<file path="src/rtl/urv_mem_pkg.sv">
// urv_mem_pkg
// Shared definitions for the uRV memory arbiter slice:
//   owner_e        - who owns the read return in the cycle after a grant
//   WORD_LANES     - byte lanes per RAM word
//   STARVE_W       - width of the fetch starvation counter (covers 1..15)
//   addr_in_range  - true when no byte-address bit at or above addr_w is set
package urv_mem_pkg;

  localparam int WORD_LANES = 4;
  localparam int STARVE_W   = 4;

  typedef enum logic [1:0] {
    OWNER_NONE  = 2'd0,
    OWNER_FETCH = 2'd1,
    OWNER_DATA  = 2'd2
  } owner_e;

  // Anything with a set bit in [31:addr_w] falls outside the RAM.
  function automatic logic addr_in_range(input logic [31:0] addr,
                                         input int unsigned addr_w);
    logic [31:0] hi_mask;
    hi_mask = (addr_w >= 32) ? 32'h0 : ~((32'h1 << addr_w) - 32'h1);
    return (addr & hi_mask) == 32'h0;
  endfunction

endpackage

</file>
<file path="src/rtl/urv_arb_starve_cnt.sv">
// urv_arb_starve_cnt
// Saturating counter of consecutive cycles a pending fetch has been denied.
// Ports:
//   wclk   - clock
//   rst    - asynchronous active-low reset
//   inc    - fetch pending and denied this cycle
//   clr    - fetch granted or not requesting this cycle (wins over inc)
//   at_max - counter has reached MAX; fetch must win this cycle
// MAX must lie in 1..2**W-1.
module urv_arb_starve_cnt
  import urv_mem_pkg::*;
#(
  parameter int MAX = 4,
  parameter int W   = STARVE_W
) (
  input  logic wclk,
  input  logic rst,
  input  logic inc,
  input  logic clr,
  output logic at_max
);

  localparam logic [W-1:0] MAX_V = W'(MAX);

  logic [W-1:0] cnt_q;
  logic [W-1:0] cnt_d;

  assign at_max = (cnt_q == MAX_V);

  always_comb begin
    cnt_d = cnt_q;
    if (clr) begin
      cnt_d = '0;
    end else if (inc && !at_max) begin
      cnt_d = cnt_q + W'(1);
    end
  end

  always_ff @(posedge wclk or negedge rst) begin
    if (!rst) begin
      cnt_q <= '0;
    end else begin
      cnt_q <= cnt_d;
    end
  end

endmodule

</file>
<file path="src/rtl/urv_mem_arbiter.sv">
// urv_mem_arbiter
// Shares one single-port synchronous word RAM between the uRV fetch port and
// the data load/store port. One grant per cycle; data wins by default, but a
// fetch denied STARVE_MAX cycles in a row is forced through. Read data returns
// one cycle after the grant.
// Ports:
//   wclk, rst                  - clock, asynchronous active-low reset
//   i_req/i_addr               - fetch request (held until i_gnt)
//   i_gnt/i_rvalid/i_rdata     - fetch grant (comb) and read return
//   d_req/d_we/d_addr/d_wdata/d_be - data request (held until d_gnt)
//   d_gnt/d_rvalid/d_rdata     - data grant (comb) and load return
//   d_err                      - out-of-range data access, aligned with return
//   mem_en/mem_we/mem_addr/mem_wdata/mem_rdata - RAM macro port
module urv_mem_arbiter
  import urv_mem_pkg::*;
#(
  parameter int ADDR_W     = 16,
  parameter int STARVE_MAX = 4
) (
  input  logic                  wclk,
  input  logic                  rst,
  input  logic                  i_req,
  input  logic [31:0]           i_addr,
  output logic                  i_gnt,
  output logic                  i_rvalid,
  output logic [31:0]           i_rdata,
  input  logic                  d_req,
  input  logic                  d_we,
  input  logic [31:0]           d_addr,
  input  logic [31:0]           d_wdata,
  input  logic [WORD_LANES-1:0] d_be,
  output logic                  d_gnt,
  output logic                  d_rvalid,
  output logic [31:0]           d_rdata,
  output logic                  d_err,
  output logic                  mem_en,
  output logic [WORD_LANES-1:0] mem_we,
  output logic [ADDR_W-3:0]     mem_addr,
  output logic [31:0]           mem_wdata,
  input  logic [31:0]           mem_rdata
);

  logic   starve_at_max;
  logic   i_in_range;
  logic   d_in_range;
  owner_e rd_owner_q, rd_owner_d;
  logic   rd_load_q, rd_load_d;
  logic   rd_oor_q, rd_oor_d;

  assign i_in_range = addr_in_range(i_addr, ADDR_W);
  assign d_in_range = addr_in_range(d_addr, ADDR_W);

  // Grants are gated by reset so nothing reaches the RAM while rst is low.
  always_comb begin
    i_gnt = 1'b0;
    d_gnt = 1'b0;
    if (rst) begin
      if (i_req && (!d_req || starve_at_max)) begin
        i_gnt = 1'b1;
      end else if (d_req) begin
        d_gnt = 1'b1;
      end
    end
  end

  urv_arb_starve_cnt #(
    .MAX (STARVE_MAX),
    .W   (STARVE_W)
  ) u_starve (
    .wclk   (wclk),
    .rst    (rst),
    .inc    (i_req && !i_gnt),
    .clr    (!i_req || i_gnt),
    .at_max (starve_at_max)
  );

  // Out-of-range accesses are still granted but leave the RAM disabled.
  always_comb begin
    mem_en    = 1'b0;
    mem_we    = '0;
    mem_addr  = d_addr[ADDR_W-1:2];
    mem_wdata = d_wdata;
    if (i_gnt) begin
      mem_addr = i_addr[ADDR_W-1:2];
      mem_en   = i_in_range;
    end else if (d_gnt) begin
      mem_en = d_in_range;
      if (d_in_range && d_we) begin
        mem_we = d_be;
      end
    end
  end

  always_comb begin
    rd_owner_d = OWNER_NONE;
    rd_load_d  = 1'b0;
    rd_oor_d   = 1'b0;
    if (i_gnt) begin
      rd_owner_d = OWNER_FETCH;
      rd_oor_d   = !i_in_range;
    end else if (d_gnt) begin
      rd_owner_d = OWNER_DATA;
      rd_load_d  = !d_we;
      rd_oor_d   = !d_in_range;
    end
  end

  // An async reset wipes the owner, so a return in flight is never emitted.
  always_ff @(posedge wclk or negedge rst) begin
    if (!rst) begin
      rd_owner_q <= OWNER_NONE;
      rd_load_q  <= 1'b0;
      rd_oor_q   <= 1'b0;
    end else begin
      rd_owner_q <= rd_owner_d;
      rd_load_q  <= rd_load_d;
      rd_oor_q   <= rd_oor_d;
    end
  end

  assign i_rvalid = (rd_owner_q == OWNER_FETCH);
  assign d_rvalid = (rd_owner_q == OWNER_DATA) && rd_load_q;
  assign d_err    = (rd_owner_q == OWNER_DATA) && rd_oor_q;
  assign i_rdata  = rd_oor_q ? 32'h0 : mem_rdata;
  assign d_rdata  = rd_oor_q ? 32'h0 : mem_rdata;

endmodule

</file>
<file path="config.mk">
export PLATFORM = ihp-sg13g2
export DESIGN_NAME = urv_mem_arbiter
export DESIGN_NICKNAME = d
export VERILOG_FILES = /design/src/rtl/urv_mem_pkg.sv /design/src/rtl/urv_arb_starve_cnt.sv /design/src/rtl/urv_mem_arbiter.sv
export SDC_FILE = /design/constraint.sdc
export NUM_CORES = 1
export LEC_CHECK = 0
export BUFFER_PORTS_ARGS = -buffer_cell sg13g2_buf_2
export CORE_UTILIZATION = 27
export CTS_CLUSTER_SIZE = 5
export DETAILED_ROUTE_END_ITERATION = 6
export PLACE_DENSITY_LB_ADDON = 0.25
export SLEW_MARGIN = 20
export SYNTH_ARGS = -nofsm -noshare
export SYNTH_HDL_FRONTEND = slang
export SYNTH_HIERARCHICAL = 1
export SYNTH_SLANG_ARGS = --single-unit
</file>
<file path="constraint.sdc">
create_clock -name wclk -period 1.6 [get_ports wclk]
set_clock_uncertainty 0.1 [all_clocks]
set_input_delay 0.24 -clock wclk [delete_from_list [all_inputs] [get_ports wclk]]
set_output_delay 0.24 -clock wclk [all_outputs]
set_load 0.02 [all_outputs]
</file>
# Yosys cells after proc, flatten, opt, wreduce, memory -nomap -nowiden
# Index checks and enable logic that the tools add are counted.
[word_totals]
ff_bits = 8
inputBits = 137
out_inout_bits = 120
wordCells = 46
[op_classes]
addsub = 1
n_eq_ne = 3
muxes = 20
n_reduce_logical = 18
[ops]
columns = ["op", "n"]
rows = [
  ["zero test 32 bit", 2],
  ["two-way mux 32 bit", 1],
  ["two-way mux 4 bit", 5],
  ["two-way mux 14 bit", 1],
  ["two-way mux 1 bit", 11],
  ["zero test 1 bit", 7],
  ["logical AND 1 bit", 6],
  ["adder 4 x 1 -> 4 bit (second input constant)", 1],
  ["equality test 4 x 3 -> 1 bit (second input constant)", 1],
  ["two-way mux 2 bit", 2],
  ["equality test 2 x 1 -> 1 bit (second input constant)", 1],
  ["equality test 2 bit (second input constant)", 1],
  ["logical OR 1 bit", 2],
  ["nonzero test 2 bit", 1],
]

# Logic depth before layout (Yosys ltp)
# Gate-level depths: netlist of the first run.
[depth]
depth_word = 10
depth_mapped = 9
depth_no_buf = 8

# Cells and area by module
# The synthesis of the first run kept the hierarchy.
[modules_own_cells]
columns = ["module", "n_inst", "cells_each", "area_each_um2", "seq_area_each_um2"]
rows = [
  ["urv_mem_arbiter", 1, 151, 1614.8, 196.0],
  ["urv_arb_starve_cnt", 1, 19, 344.7, 196.0],
]

# Worst setup path after synthesis of the first run
# Ideal clock, no wire load.
[synth_timing]
path_type = "reg-to-output"
from = "reg u_starve.cnt_q[1]"
to = "out mem_addr[10]"
arrival_ns = 0.991
slack_ns = 0.269
stages_incl_launch_ff = 7
n_path_buf = 1
path_cell_list = "dfrbpq_1 -> nand2b_1 -> nor3_1 -> nor2b_1 -> nor2_2 -> buf_8 -> mux2_1"
[synth_between]
elab_chain_cells = 6
[synth_rtl]
columns = ["element", "line", "rtl"]
rows = [
  ["start: declaration", "urv_arb_starve_cnt.sv:25", "logic [W-1:0] cnt_q;"],
  ["start signal: assignment", "urv_arb_starve_cnt.sv:43", "cnt_q <= cnt_d;"],
  ["equality test 4 x 3 -> 1 bit", "urv_arb_starve_cnt.sv:28", "assign at_max = (cnt_q == MAX_V);"],
  ["via starve_at_max", "urv_mem_arbiter.sv:43", "logic starve_at_max;"],
  ["logical OR 1 bit", "urv_mem_arbiter.sv:58", "if (i_req && (!d_req || starve_at_max)) begin"],
  ["logical AND 1 bit", "urv_mem_arbiter.sv:58", ""],
  ["two-way mux 1 bit", "urv_mem_arbiter.sv:58", ""],
  ["two-way mux 1 bit", "urv_mem_arbiter.sv:57", "if (rst) begin"],
  ["via i_gnt", "urv_mem_arbiter.sv:24", "output logic i_gnt,"],
  ["two-way mux 14 bit", "urv_mem_arbiter.sv:83", "if (i_gnt) begin"],
  ["end: declaration", "urv_mem_arbiter.sv:38", "output logic [ADDR_W-3:0] mem_addr,"],
]
# The timed path passes the listed nets, and every way through them passes these cells.

# Worst setup path after layout of the first run
[layout_timing]
from = "reg u_starve.cnt_q[1]"
to = "out mem_addr[6]"
[layout_between]
elab_chain_cells = 6
[layout_rtl]
columns = ["element", "line"]
rows = [
  ["equality test 4 x 3 -> 1 bit", "urv_arb_starve_cnt.sv:28"],
  ["via starve_at_max", "urv_mem_arbiter.sv:43"],
  ["logical OR 1 bit", "urv_mem_arbiter.sv:58"],
  ["logical AND 1 bit", "urv_mem_arbiter.sv:58"],
  ["two-way mux 1 bit", "urv_mem_arbiter.sv:58"],
  ["two-way mux 1 bit", "urv_mem_arbiter.sv:57"],
  ["two-way mux 14 bit", "urv_mem_arbiter.sv:83"],
]
# The timed path passes the listed nets, and every way through them passes these cells.

==> results.py, run 1 <==
metrics = {
    "power_and_ir_drop": {
        "power_switching_uw": 231,
        "power_leakage_nw": 258,
        "totalPowerFinal_uw": 757,
        "peakVddDrop_v": 0.00129,
        "power.share.clock": 0.150,
        "power.density_nw_per_um2": 228,
        "p_int_uw": 526,
        "power_frac_comb": 0.473,
        "swShare": 0.305,
        "power_frac_seq": 0.377,
    },
    "global_route": {
        "grt_use_total": 0.0691,
        "busiest_layer": "Metal2",
        "use_metal3": 0.128,
        "grt_max_degree": 9,
        "grt_use_metal4": 0.000662,
        "antenna_found_initial": 0,
        "grt_pass1_vias": 1556,
        "metal2_usage": 0.149,
        "grt_pass1_wl_microns": 10800,
        "grt-ovfl-total": 0,
    },
    "finish": {
        "fin_cells": 302,
        "n_antenna_cell": 0,
        "syn_to_final_growth_pct": 69.2,
        "drive_above_1_share": 0.675,
        "final_common_cell": "buf_2",
        "final_core_util": 0.472,
        "nets": 441,
        "mostFrequentLayoutCells": "buf_2 (189), nor2b_1 (37), mux2_1 (14)",
    },
    "floorplanning": {
        "start_util": 0.279,
        "core_sq_um": 7030,
        "dieArea_sq_um": 14400,
        "die_h_microns": 120,
        "die_w_microns": 120,
        "n_tap_cell": 0,
        "row_count": 22,
        "io_pins": 257,
    },
    "clock_tree": {
        "clock_sinks": 8,
        "cts_buffers": 3,
        "max-clock-path-buffers": 2,
        "cts_tree": "done",
        "insertion_delay_ns": 0.16,
        "h-tree-depth": 1,
        "cts_root_buffer": "buf_4",
        "cts.clk_slew.worst_paths_ns": 0.04,
    },
    "yosys": {
        "avgSynthCellArea_sq_um": 11.5,
        "synth_top_area_share": 0.252,
        "yosysTopAreaCell": "buf_1",
        "syn_area_sq_um": 1960,
        "syn_inst": 170,
        "ys.flop_type": "dfrbpq_1",
        "yosys-top-cells-area": "buf_1 (25%), dfrbpq_1 (20%), nor2b_1 (18%)",
        "syn_nets": 307,
        "ys_seq_area_frac": 0.200,
        "ys_types": 23,
        "ys_ff_latch": 8,
        "yosysWarnings": 4,
    },
    "detailed_routing": {
        "drtIter0Drc": 73,
        "vias_per_cell": 4.56,
        "ant_nets": 0,
        "wire_per_inst_microns": 26.5,
        "dr.pass1.iters": 3,
        "vias": 1377,
        "wl_microns": 8000,
        "drc_errors": 0,
    },
    "setup_path": {
        "crit_end": "mem_addr[6]",
        "cp.arrival_ns": 1.16,
        "slowest_stage": "dfrbpq_1",
        "r2r_end": "u_starve/cnt_q[3]",
        "critPathTopFamily": "simple AND/OR/NAND/NOR gates",
        "cpMostUsedCell": "buf_2",
        "crit_path_start_kind": "flop",
        "regToRegStartpoint": "u_starve/cnt_q[1]",
        "path_buf_inv": 2,
        "rrSetupSlack_ns": 0.23,
        "cpPeakStageDelay_ns": 0.21,
        "criticalPathCategory": "reg -> out",
        "setup.worst_path.start": "u_starve/cnt_q[1]",
        "reg2reg_depth": 9,
        "cp_max_fo": 4,
        "crit_chain": "nand2b_2 -> nor3_2 -> nor2b_2 -> nor2_2 -> buf_2 -> mux2_1 -> buf_2",
        "required_ns": 1.26,
        "cp-end-kind": "output pin",
        "cp_num_cells": 7,
    },
    "timing": {
        "setup_viol": 0,
        "fin_tns_setup_ns": 0,
        "max_freq_mhz": 665,
        "slew_headroom": 0.918,
        "hold_violations": 0,
        "fin_hold_ws_ns": 0.126,
        "worst_pin_slew_ns": 0.206,
        "fanout_violations": 0,
        "fin_crit_ns": 1.50,
        "rsz0062_at_grt": "no",
        "finalMaxSlewViolations": 0,
        "timing.final.crit_share": 0.940,
    },
    "flow_run": {
        "cap_viol_max_count": 0,
    },
    "hold_path": {
        "worstHoldPathType": "in -> reg",
    },
    "placement": {
        "place_congestion": 0.611,
        "port_buffers": 188,
        "dp_hpwl_microns": 7360,
        "post-place-cells": 297,
    },
    "run_status": {
        "status": "complete, no violations",
    },
}
layout make-up:
| class | instances | area, sq um |
|---|---|---|
| fill | 445 | 3710 |
| inverter | 3 | 16.3 |
| sequential | 8 | 392 |
| timing repair buffer | 198 | 1810 |
| multi-input combinational | 90 | 1050 |
| clock buffer | 3 | 43.5 |
cells by family (layout without fill, tap and decap cells):
kind of cell	Yosys count	count (layout)	synth area share
AOI/OAI and AO/OA	3	3	0.0148
xor gates and xnor gates	3	3	0.0222
buffers and inverters	72	204	0.272
DFF	8	8	0.200
muxes	14	14	0.130
and+or+nand+nor	70	70	0.361
registers in the layout (all words and copies together) (netlist names):
register / count
rd_load_q: 1
rd_oor_q: 1
rd_owner_q: 2
u_starve/cnt_q: 4
how the worst min path moves through the flow:
stage,start,to,slack (ns),depth (start not counted)
after floorplan,d_we,rd_load_q,0.20,1
after global placement,u_starve/cnt_q[3],u_starve/cnt_q[3],0.24,2
after detailed placement,u_starve/cnt_q[3],u_starve/cnt_q[3],0.24,2
after CTS,d_we,rd_load_q,0.12,2
after global routing,d_we,rd_load_q,0.14,2
final,d_we,rd_load_q,0.13,2
power groups by stage:
stage	clock (mW)	combinational (mW)	sequential [mW]
floorplan	0	0.223	0.285
global placement	0	0.355	0.287
detailed placement	0	0.357	0.288
CTS	0.116	0.359	0.285
global route	0.122	0.384	0.286
finish	0.113	0.358	0.285
routing by layer:
metal,vias up,wire length (microns)
Metal1,764,-
Metal5,-,0
Metal2,603,3860
Metal4,0,40
Metal3,10,4100
repair_timing:
| action | in CTS | in global routing |
|---|---|---|
| resized for setup | 0 | 5 |
| endpoints found under the setup margin | 10 | 16 |
| hold buffers | 0 | 0 |
| pin swaps | 1 | 1 |
| setup buffers | 2 | 0 |
Yosys cell counts (all sizes together), types with 2 or more instances:
master  count
buf        69
nor2b      38
and2        2
xor2        2
inv         3
nand3       2
nand4       3
dfrbpq      8
nand2b      2
nor3        2
nor4        8
and3        4
nor2        5
mux2       14
nand2       3
per-stage QoR:
stage	worst slack [ns]	cell area (sq um)
floorplan	0.269	1960
global placement	0.162	3220
detailed placement	0.149	3220
CTS	0.0378	3280
global route	0.0156	3310
finish	0.0956	3310
(Power assumes the default switching activity.)
==> run 2, diff against run 1 <==
ABC_AREA = 1   (was unset)
CORE_UTILIZATION = 28   (was 27)
==> run 2 against run 1 <==
Compared with the run above: global-route usage is essentially flat; total power grew 2.8%; final cell count grew 10%; maximum frequency down 1.9%; core utilization grew 1.2 points; clock-buffer cell count did not move; clock power fell by 4%; largest cell class unchanged; largest power group unchanged.
==> results.py, run 2 <==
metrics = {
    "clock_tree": {
        "h-tree-depth": 1,
        "cts_buffers": 3,
        "max-clock-path-buffers": 2,
        "cts_hold_buffers": 0,
        "clock_sinks": 8,
        "cts_root_buffer": "buf_4",
        "cts.clk_slew.worst_paths_ns": 0.03,
        "cts_tree": "done",
        "insertion_delay_ns": 0.16,
    },
    "finish": {
        "mostFrequentLayoutCells": "buf_2 (189), nor2b_1 (34), nor2_1 (18)",
        "top_regs": "u_starve/cnt_q: 4 flops, rd_owner_q: 2 flops",
        "regMostFlops": "u_starve/cnt_q",
        "post-route-cell-area_sq_um": 3450,
        "largest_reg_flops": 4,
        "drive_above_1_share": 0.634,
        "nets": 472,
        "n_fill_cell": 457,
        "n_antenna_cell": 0,
        "syn_to_final_growth_pct": 65.7,
        "final_common_cell": "buf_2",
    },
    "timing": {
        "worst_pin_slew_ns": 0.214,
        "max_freq_mhz": 652,
        "rsz0062_at_grt": "yes",
        "hold_violations": 0,
        "setup_ws_ns": 0.0668,
        "timing.final.crit_share": 0.958,
        "finalMaxSlewViolations": 0,
        "fanout_violations": 0,
        "setup_viol": 0,
        "fin_crit_ns": 1.53,
        "slew_headroom": 0.915,
    },
    "placement": {
        "place_ws_ns": 0.128,
        "port_buffers": 188,
        "place_congestion": 0.625,
        "dp_hpwl_microns": 7650,
        "place_area_sq_um": 3330,
    },
    "global_route": {
        "grt_use_total": 0.0695,
        "grt_pass1_wl_microns": 11300,
        "metal2_usage": 0.135,
        "busiest_layer": "Metal3",
        "grt_use_metal4": 0.00129,
        "antenna_found_initial": 0,
        "grt-ovfl-total": 0,
        "use_metal3": 0.140,
        "grt_pass1_vias": 1648,
        "grt_max_degree": 9,
    },
    "yosys": {
        "syn_nets": 337,
        "ys_types": 21,
        "ys.flop_type": "dfrbpq_1",
        "yosys-top-cells-count": "buf_1 (68), nor2b_1 (34), nor2_1 (18)",
        "yosys-top-cells-area": "buf_1 (24%), dfrbpq_1 (19%), nor2b_1 (15%)",
        "syn_area_sq_um": 2080,
        "yosysTopAreaCell": "buf_1",
        "ys_seq_area_frac": 0.188,
        "yosysWarnings": 4,
        "ys_ff_latch": 8,
        "syn_inst": 200,
        "synth.most_common_cell": "buf_1",
        "avgSynthCellArea_sq_um": 10.4,
        "synth_top_area_share": 0.237,
    },
    "setup_path": {
        "cp.arrival_ns": 1.19,
        "cp-end-kind": "output pin",
        "slowest_stage": "dfrbpq_2",
        "required_ns": 1.26,
        "crit_path_start_kind": "flop",
        "regToRegStartpoint": "u_starve/cnt_q[0]",
        "cpMostUsedCell": "buf_2",
        "criticalPathCategory": "reg -> out",
        "cpPeakStageDelay_ns": 0.20,
        "cp_max_fo": 5,
        "setup.worst_path.start": "u_starve/cnt_q[0]",
        "rrSetupSlack_ns": 0.19,
        "crit_chain": "nor4_2 -> buf_2 -> inv_4 -> nand2_2 -> nand3_1 -> buf_2 -> mux2_1 -> buf_8",
    },
    "power_and_ir_drop": {
        "power_frac_seq": 0.370,
        "power_frac_comb": 0.492,
        "peakVddDrop_v": 0.000791,
        "p_int_uw": 537,
        "power_leakage_nw": 257,
        "power.density_nw_per_um2": 225,
        "power.share.clock": 0.138,
        "power_switching_uw": 240,
        "swShare": 0.309,
    },
    "floorplanning": {
        "core_sq_um": 7150,
        "die_w_microns": 121,
        "dieArea_sq_um": 14700,
        "start_util": 0.292,
        "n_tap_cell": 0,
        "die_h_microns": 121,
        "io_pins": 257,
        "row_count": 22,
    },
    "detailed_routing": {
        "wire_per_inst_microns": 24.9,
        "vias_per_cell": 4.35,
        "drc_errors": 0,
        "dr.pass1.iters": 4,
        "ant_nets": 0,
        "drtIter0Drc": 31,
        "vias": 1448,
        "wl_microns": 8280,
    },
    "run_status": {
        "status": "complete, no violations",
    },
    "hold_path": {
        "min_from": "d_req",
        "worstHoldPathType": "in -> reg",
    },
    "flow_run": {
        "cap_viol_max_count": 0,
    },
}
==> run 2: cell count changes after synthesis, moves of 4 or more <==
cell,delta
nor2_1,+15
nand2_1,+13
inv_1,+9
nor3_1,+5
and3_1,-4
nor2b_1,-4
nor4_2,-4
==> run 2: final timing paths <==
kind,end,depth (start not counted)
hold reg to reg,u_starve/cnt_q[1],2
hold / removal,rd_owner_q[1],3
setup / recovery,mem_addr[5],8
max in group asynchronous,u_starve/cnt_q[0],2
setup reg to reg,u_starve/cnt_q[3],12
min in group asynchronous,u_starve/cnt_q[2],2
==> run 2: power groups by stage <==
| stage | registers, mW | logic (mW) | clock network, mW |
|---|---|---|---|
| floorplan | 0.286 | 0.239 | 0 |
| global placement | 0.289 | 0.377 | 0 |
| detailed placement | 0.289 | 0.377 | 0 |
| CTS | 0.286 | 0.380 | 0.110 |
| global route | 0.289 | 0.411 | 0.119 |
| finish | 0.287 | 0.383 | 0.108 |
==> run 2: layout make-up <==
type / count / area (sq um) / share of cell area
timing repair buffer: 200 / 1840 / 0.533
clock buffer: 3 / 43.5 / 0.0126
sequential: 8 / 397 / 0.115
inverter: 13 / 76.2 / 0.0221
multi-input combinational: 109 / 1100 / 0.317
==> run 2: cells by family after synthesis <==
family | count (synthesis) | synth area share
AND/OR/NAND/NOR | 89 | 0.370
AO/OA/AOI/OAI | 6 | 0.0287
flip-flops | 8 | 0.188
buffers and inverters | 83 | 0.292
multiplexers | 14 | 0.122
==> run 2: metrics by stage <==
| step | instances | setup TNS (ns) | power, mW | util | hold WS [ns] |
|---|---|---|---|---|---|
| after floorplan | 200 | 0 | 0.525 | - | 0.184 |
| after global placement | 328 | 0 | 0.665 | 0.466 | 0.203 |
| after detailed placement | 328 | 0 | 0.666 | 0.466 | 0.206 |
| after CTS | 331 | 0 | 0.776 | 0.474 | 0.187 |
| after global routing | 333 | -0.228 | 0.819 | 0.483 | 0.207 |
| final | 333 | 0 | 0.778 | 0.483 | 0.177 |
==> run 2: metal layers <==
metal | wire length, microns | vias up
Metal1 | - | 831
Metal2 | 3520 | 613
Metal3 | 4750 | 4
Metal4 | 5 | 0
Metal5 | 0 | -
==> run 2: critical path, delay by kind of cell (launching register included) <==
kind,cells,cell delay [ns]
buffers and inverters,4,0.36
flip-flops,1,0.20
multiplexers,1,0.16
AND/OR/NAND/NOR,3,0.30
==> run 2: repair_timing <==
item | in CTS | in global routing
setup buffers | 0 | 2
pin swaps | 0 | 1
endpoints found under the setup margin | 9 | 21
gates resized for setup | 4 | 6
==> run 3, diff against run 2 <==
==> constraint.sdc (replaced) <==
create_clock -name wclk -period 1.6 [get_ports wclk]
set_clock_uncertainty 0.1 [all_clocks]
set_input_delay 0.08 -clock wclk [delete_from_list [all_inputs] [get_ports wclk]]
set_output_delay 0.08 -clock wclk [all_outputs]
set_load 0.02 [all_outputs]
==> run 3 against run 2 <==
Compared with the run above: critical path depth rose by 1; sequential power about the same; largest power group unchanged; critical path type unchanged; hold slack worse by 0.16 ns; routed wire length increased by 1.5%; clock power up 4%; final cell count is 0.90% lower.
==> results.py, run 3 (same netlist as run 2, synthesis figures left out) <==
metrics = {
    "global_route": {
        "grt_max_degree": 9,
        "antenna_found_initial": 0,
        "grt-ovfl-total": 0,
        "grt_pass1_vias": 1610,
        "grt_pass1_wl_microns": 11300,
        "grt_use_total": 0.0702,
    },
    "setup_path": {
        "setup.worst_path.start": "u_starve/cnt_q[2]",
        "criticalPathCategory": "reg -> out",
        "regToRegStartpoint": "u_starve/cnt_q[2]",
        "required_ns": 1.42,
        "rrSetupSlack_ns": 0.30,
        "cp-end-kind": "output pin",
        "cp.arrival_ns": 1.29,
        "crit_path_start_kind": "flop",
        "r2r_end": "u_starve/cnt_q[3]",
        "reg2reg_depth": 11,
        "cp_max_fo": 8,
    },
    "finish": {
        "nets": 469,
        "drive_above_1_share": 0.621,
        "n_antenna_cell": 0,
        "top_regs": "u_starve/cnt_q: 4 flops, rd_owner_q: 2 flops",
        "multiInputGateArea_sq_um": 1100,
        "syn_to_final_growth_pct": 62.8,
        "mostFrequentLayoutCells": "buf_2 (188), nor2b_1 (34), nor2_1 (18)",
        "regArea_sq_um": 392,
        "fin_cells": 330,
        "regMostFlops": "u_starve/cnt_q",
        "final_common_cell": "buf_2",
        "final_core_util": 0.475,
        "largest_reg_flops": 4,
        "n_fill_cell": 454,
    },
    "timing": {
        "setup_viol": 0,
        "fanout_violations": 0,
        "rsz0062_at_grt": "no",
        "slew_headroom": 0.913,
        "worst_pin_slew_ns": 0.218,
        "hold_violations": 0,
        "fin_hold_ws_ns": 0.0221,
        "fin_tns_setup_ns": 0,
        "timing.final.crit_share": 0.916,
        "finalMaxSlewViolations": 0,
        "fin_crit_ns": 1.47,
        "max_freq_mhz": 682,
    },
    "detailed_routing": {
        "ant_nets": 0,
        "wire_per_inst_microns": 25.5,
        "dr.pass1.iters": 4,
        "wl_microns": 8410,
        "vias": 1481,
        "wl_metal3_microns": 4800,
        "drc_errors": 0,
        "vias_per_cell": 4.49,
        "metal2Wirelength_microns": 3580,
        "wl_metal4_microns": 31,
        "drtIter0Drc": 35,
    },
    "placement": {
        "port_buffers": 188,
        "dp_hpwl_microns": 7700,
        "place_congestion": 0.635,
        "post-place-cells": 327,
    },
    "hold_path": {
        "worstHoldPathType": "in -> reg",
        "min_from": "i_req",
        "holdPathEnd": "rd_owner_q[1]",
        "min_path_cells": 2,
    },
    "floorplanning": {
        "core_sq_um": 7150,
        "die_w_microns": 121,
        "row_count": 22,
        "io_pins": 257,
        "n_tap_cell": 0,
        "start_util": 0.292,
        "die_h_microns": 121,
        "dieArea_sq_um": 14700,
    },
    "clock_tree": {
        "cts_buffers": 3,
        "cts.clk_slew.worst_paths_ns": 0.04,
        "cts_root_buffer": "buf_4",
        "insertion_delay_ns": 0.16,
        "h-tree-depth": 1,
        "post-cts-setup-buffers": 0,
        "max-clock-path-buffers": 2,
        "cts_tree": "done",
        "clock_sinks": 8,
    },
    "flow_run": {
        "cap_viol_max_count": 0,
    },
    "power_and_ir_drop": {
        "power.share.clock": 0.144,
        "power_frac_comb": 0.486,
        "power_frac_seq": 0.369,
        "power_leakage_nw": 259,
        "swShare": 0.316,
        "peakVddDrop_v": 0.00143,
        "power.density_nw_per_um2": 229,
        "p_int_uw": 530,
        "totalPowerFinal_uw": 775,
        "power_switching_uw": 245,
    },
    "run_status": {
        "status": "complete, no violations",
    },
}
run 3: cell types whose count changed in the layout (fill, tap and decap cells not counted):
cell | before | now
buf_8 | 2 | 0
buf_2 | 189 | 188
dfrbpq_2 | 3 | 0
dfrbpq_1 | 5 | 8
run 3: stage by stage:
stage          worst slack, ns  cell area (sq um)
6_report                 0.134               3390
5_1_grt                 0.0209               3390
4_1_cts                 0.0762               3380
3_5_place_dp             0.175               3320
3_3_place_gp             0.182               3320
2_1_floorplan            0.175               2080
run 3: per-layer routing:
layer   track usage  part of all wire  up-vias
Metal4      0.00129            0.0037        0
Metal3        0.138              0.57        8
Metal1            -                 -      825
Metal2        0.141              0.43      648
Metal5            0                 0        -
run 3: worst max path at each step:
stage	endpoint	slack, ns	cells after the start
final	mem_addr[3]	0.13	9
after CTS	mem_addr[3]	0.08	8
after detailed placement	mem_addr[12]	0.17	9
after global routing	mem_addr[3]	0.02	9
after floorplan	u_starve/cnt_q[3]	0.18	12
after global placement	mem_addr[2]	0.18	8
run 3: layout make-up:
type	count	area share
repair buffers	197	0.526
multi-input cells	109	0.323
flip-flops and latches	8	0.116
inverters	13	0.0225
clock buffers	3	0.0128
run 3: power by group through the flow:
| stage | clock, mW | combinational, mW | sequential (mW) |
|---|---|---|---|
| CTS | 0.114 | 0.378 | 0.286 |
| detailed placement | 0 | 0.377 | 0.289 |
| floorplan | 0 | 0.239 | 0.286 |
| global placement | 0 | 0.376 | 0.289 |
| global route | 0.124 | 0.402 | 0.287 |
| finish | 0.112 | 0.377 | 0.286 |
run 3: worst max-delay path, stage by stage, from the launching register on:
cell,delay (ns)
dfrbpq_1,0.22
inv_1,0.06
nor4_2,0.19
inv_4,0.05
nand2_2,0.04
nand3_1,0.08
buf_1,0.11
buf_4,0.12
mux2_1,0.14
buf_2,0.10
run 3: timing repair:
| action | 4_1_cts | 5_1_grt |
|---|---|---|
| hold buffers | 0 | 0 |
| setup endpoints to repair | 8 | 14 |
| pin swaps | 0 | 1 |
| gates resized for setup | 1 | 4 |
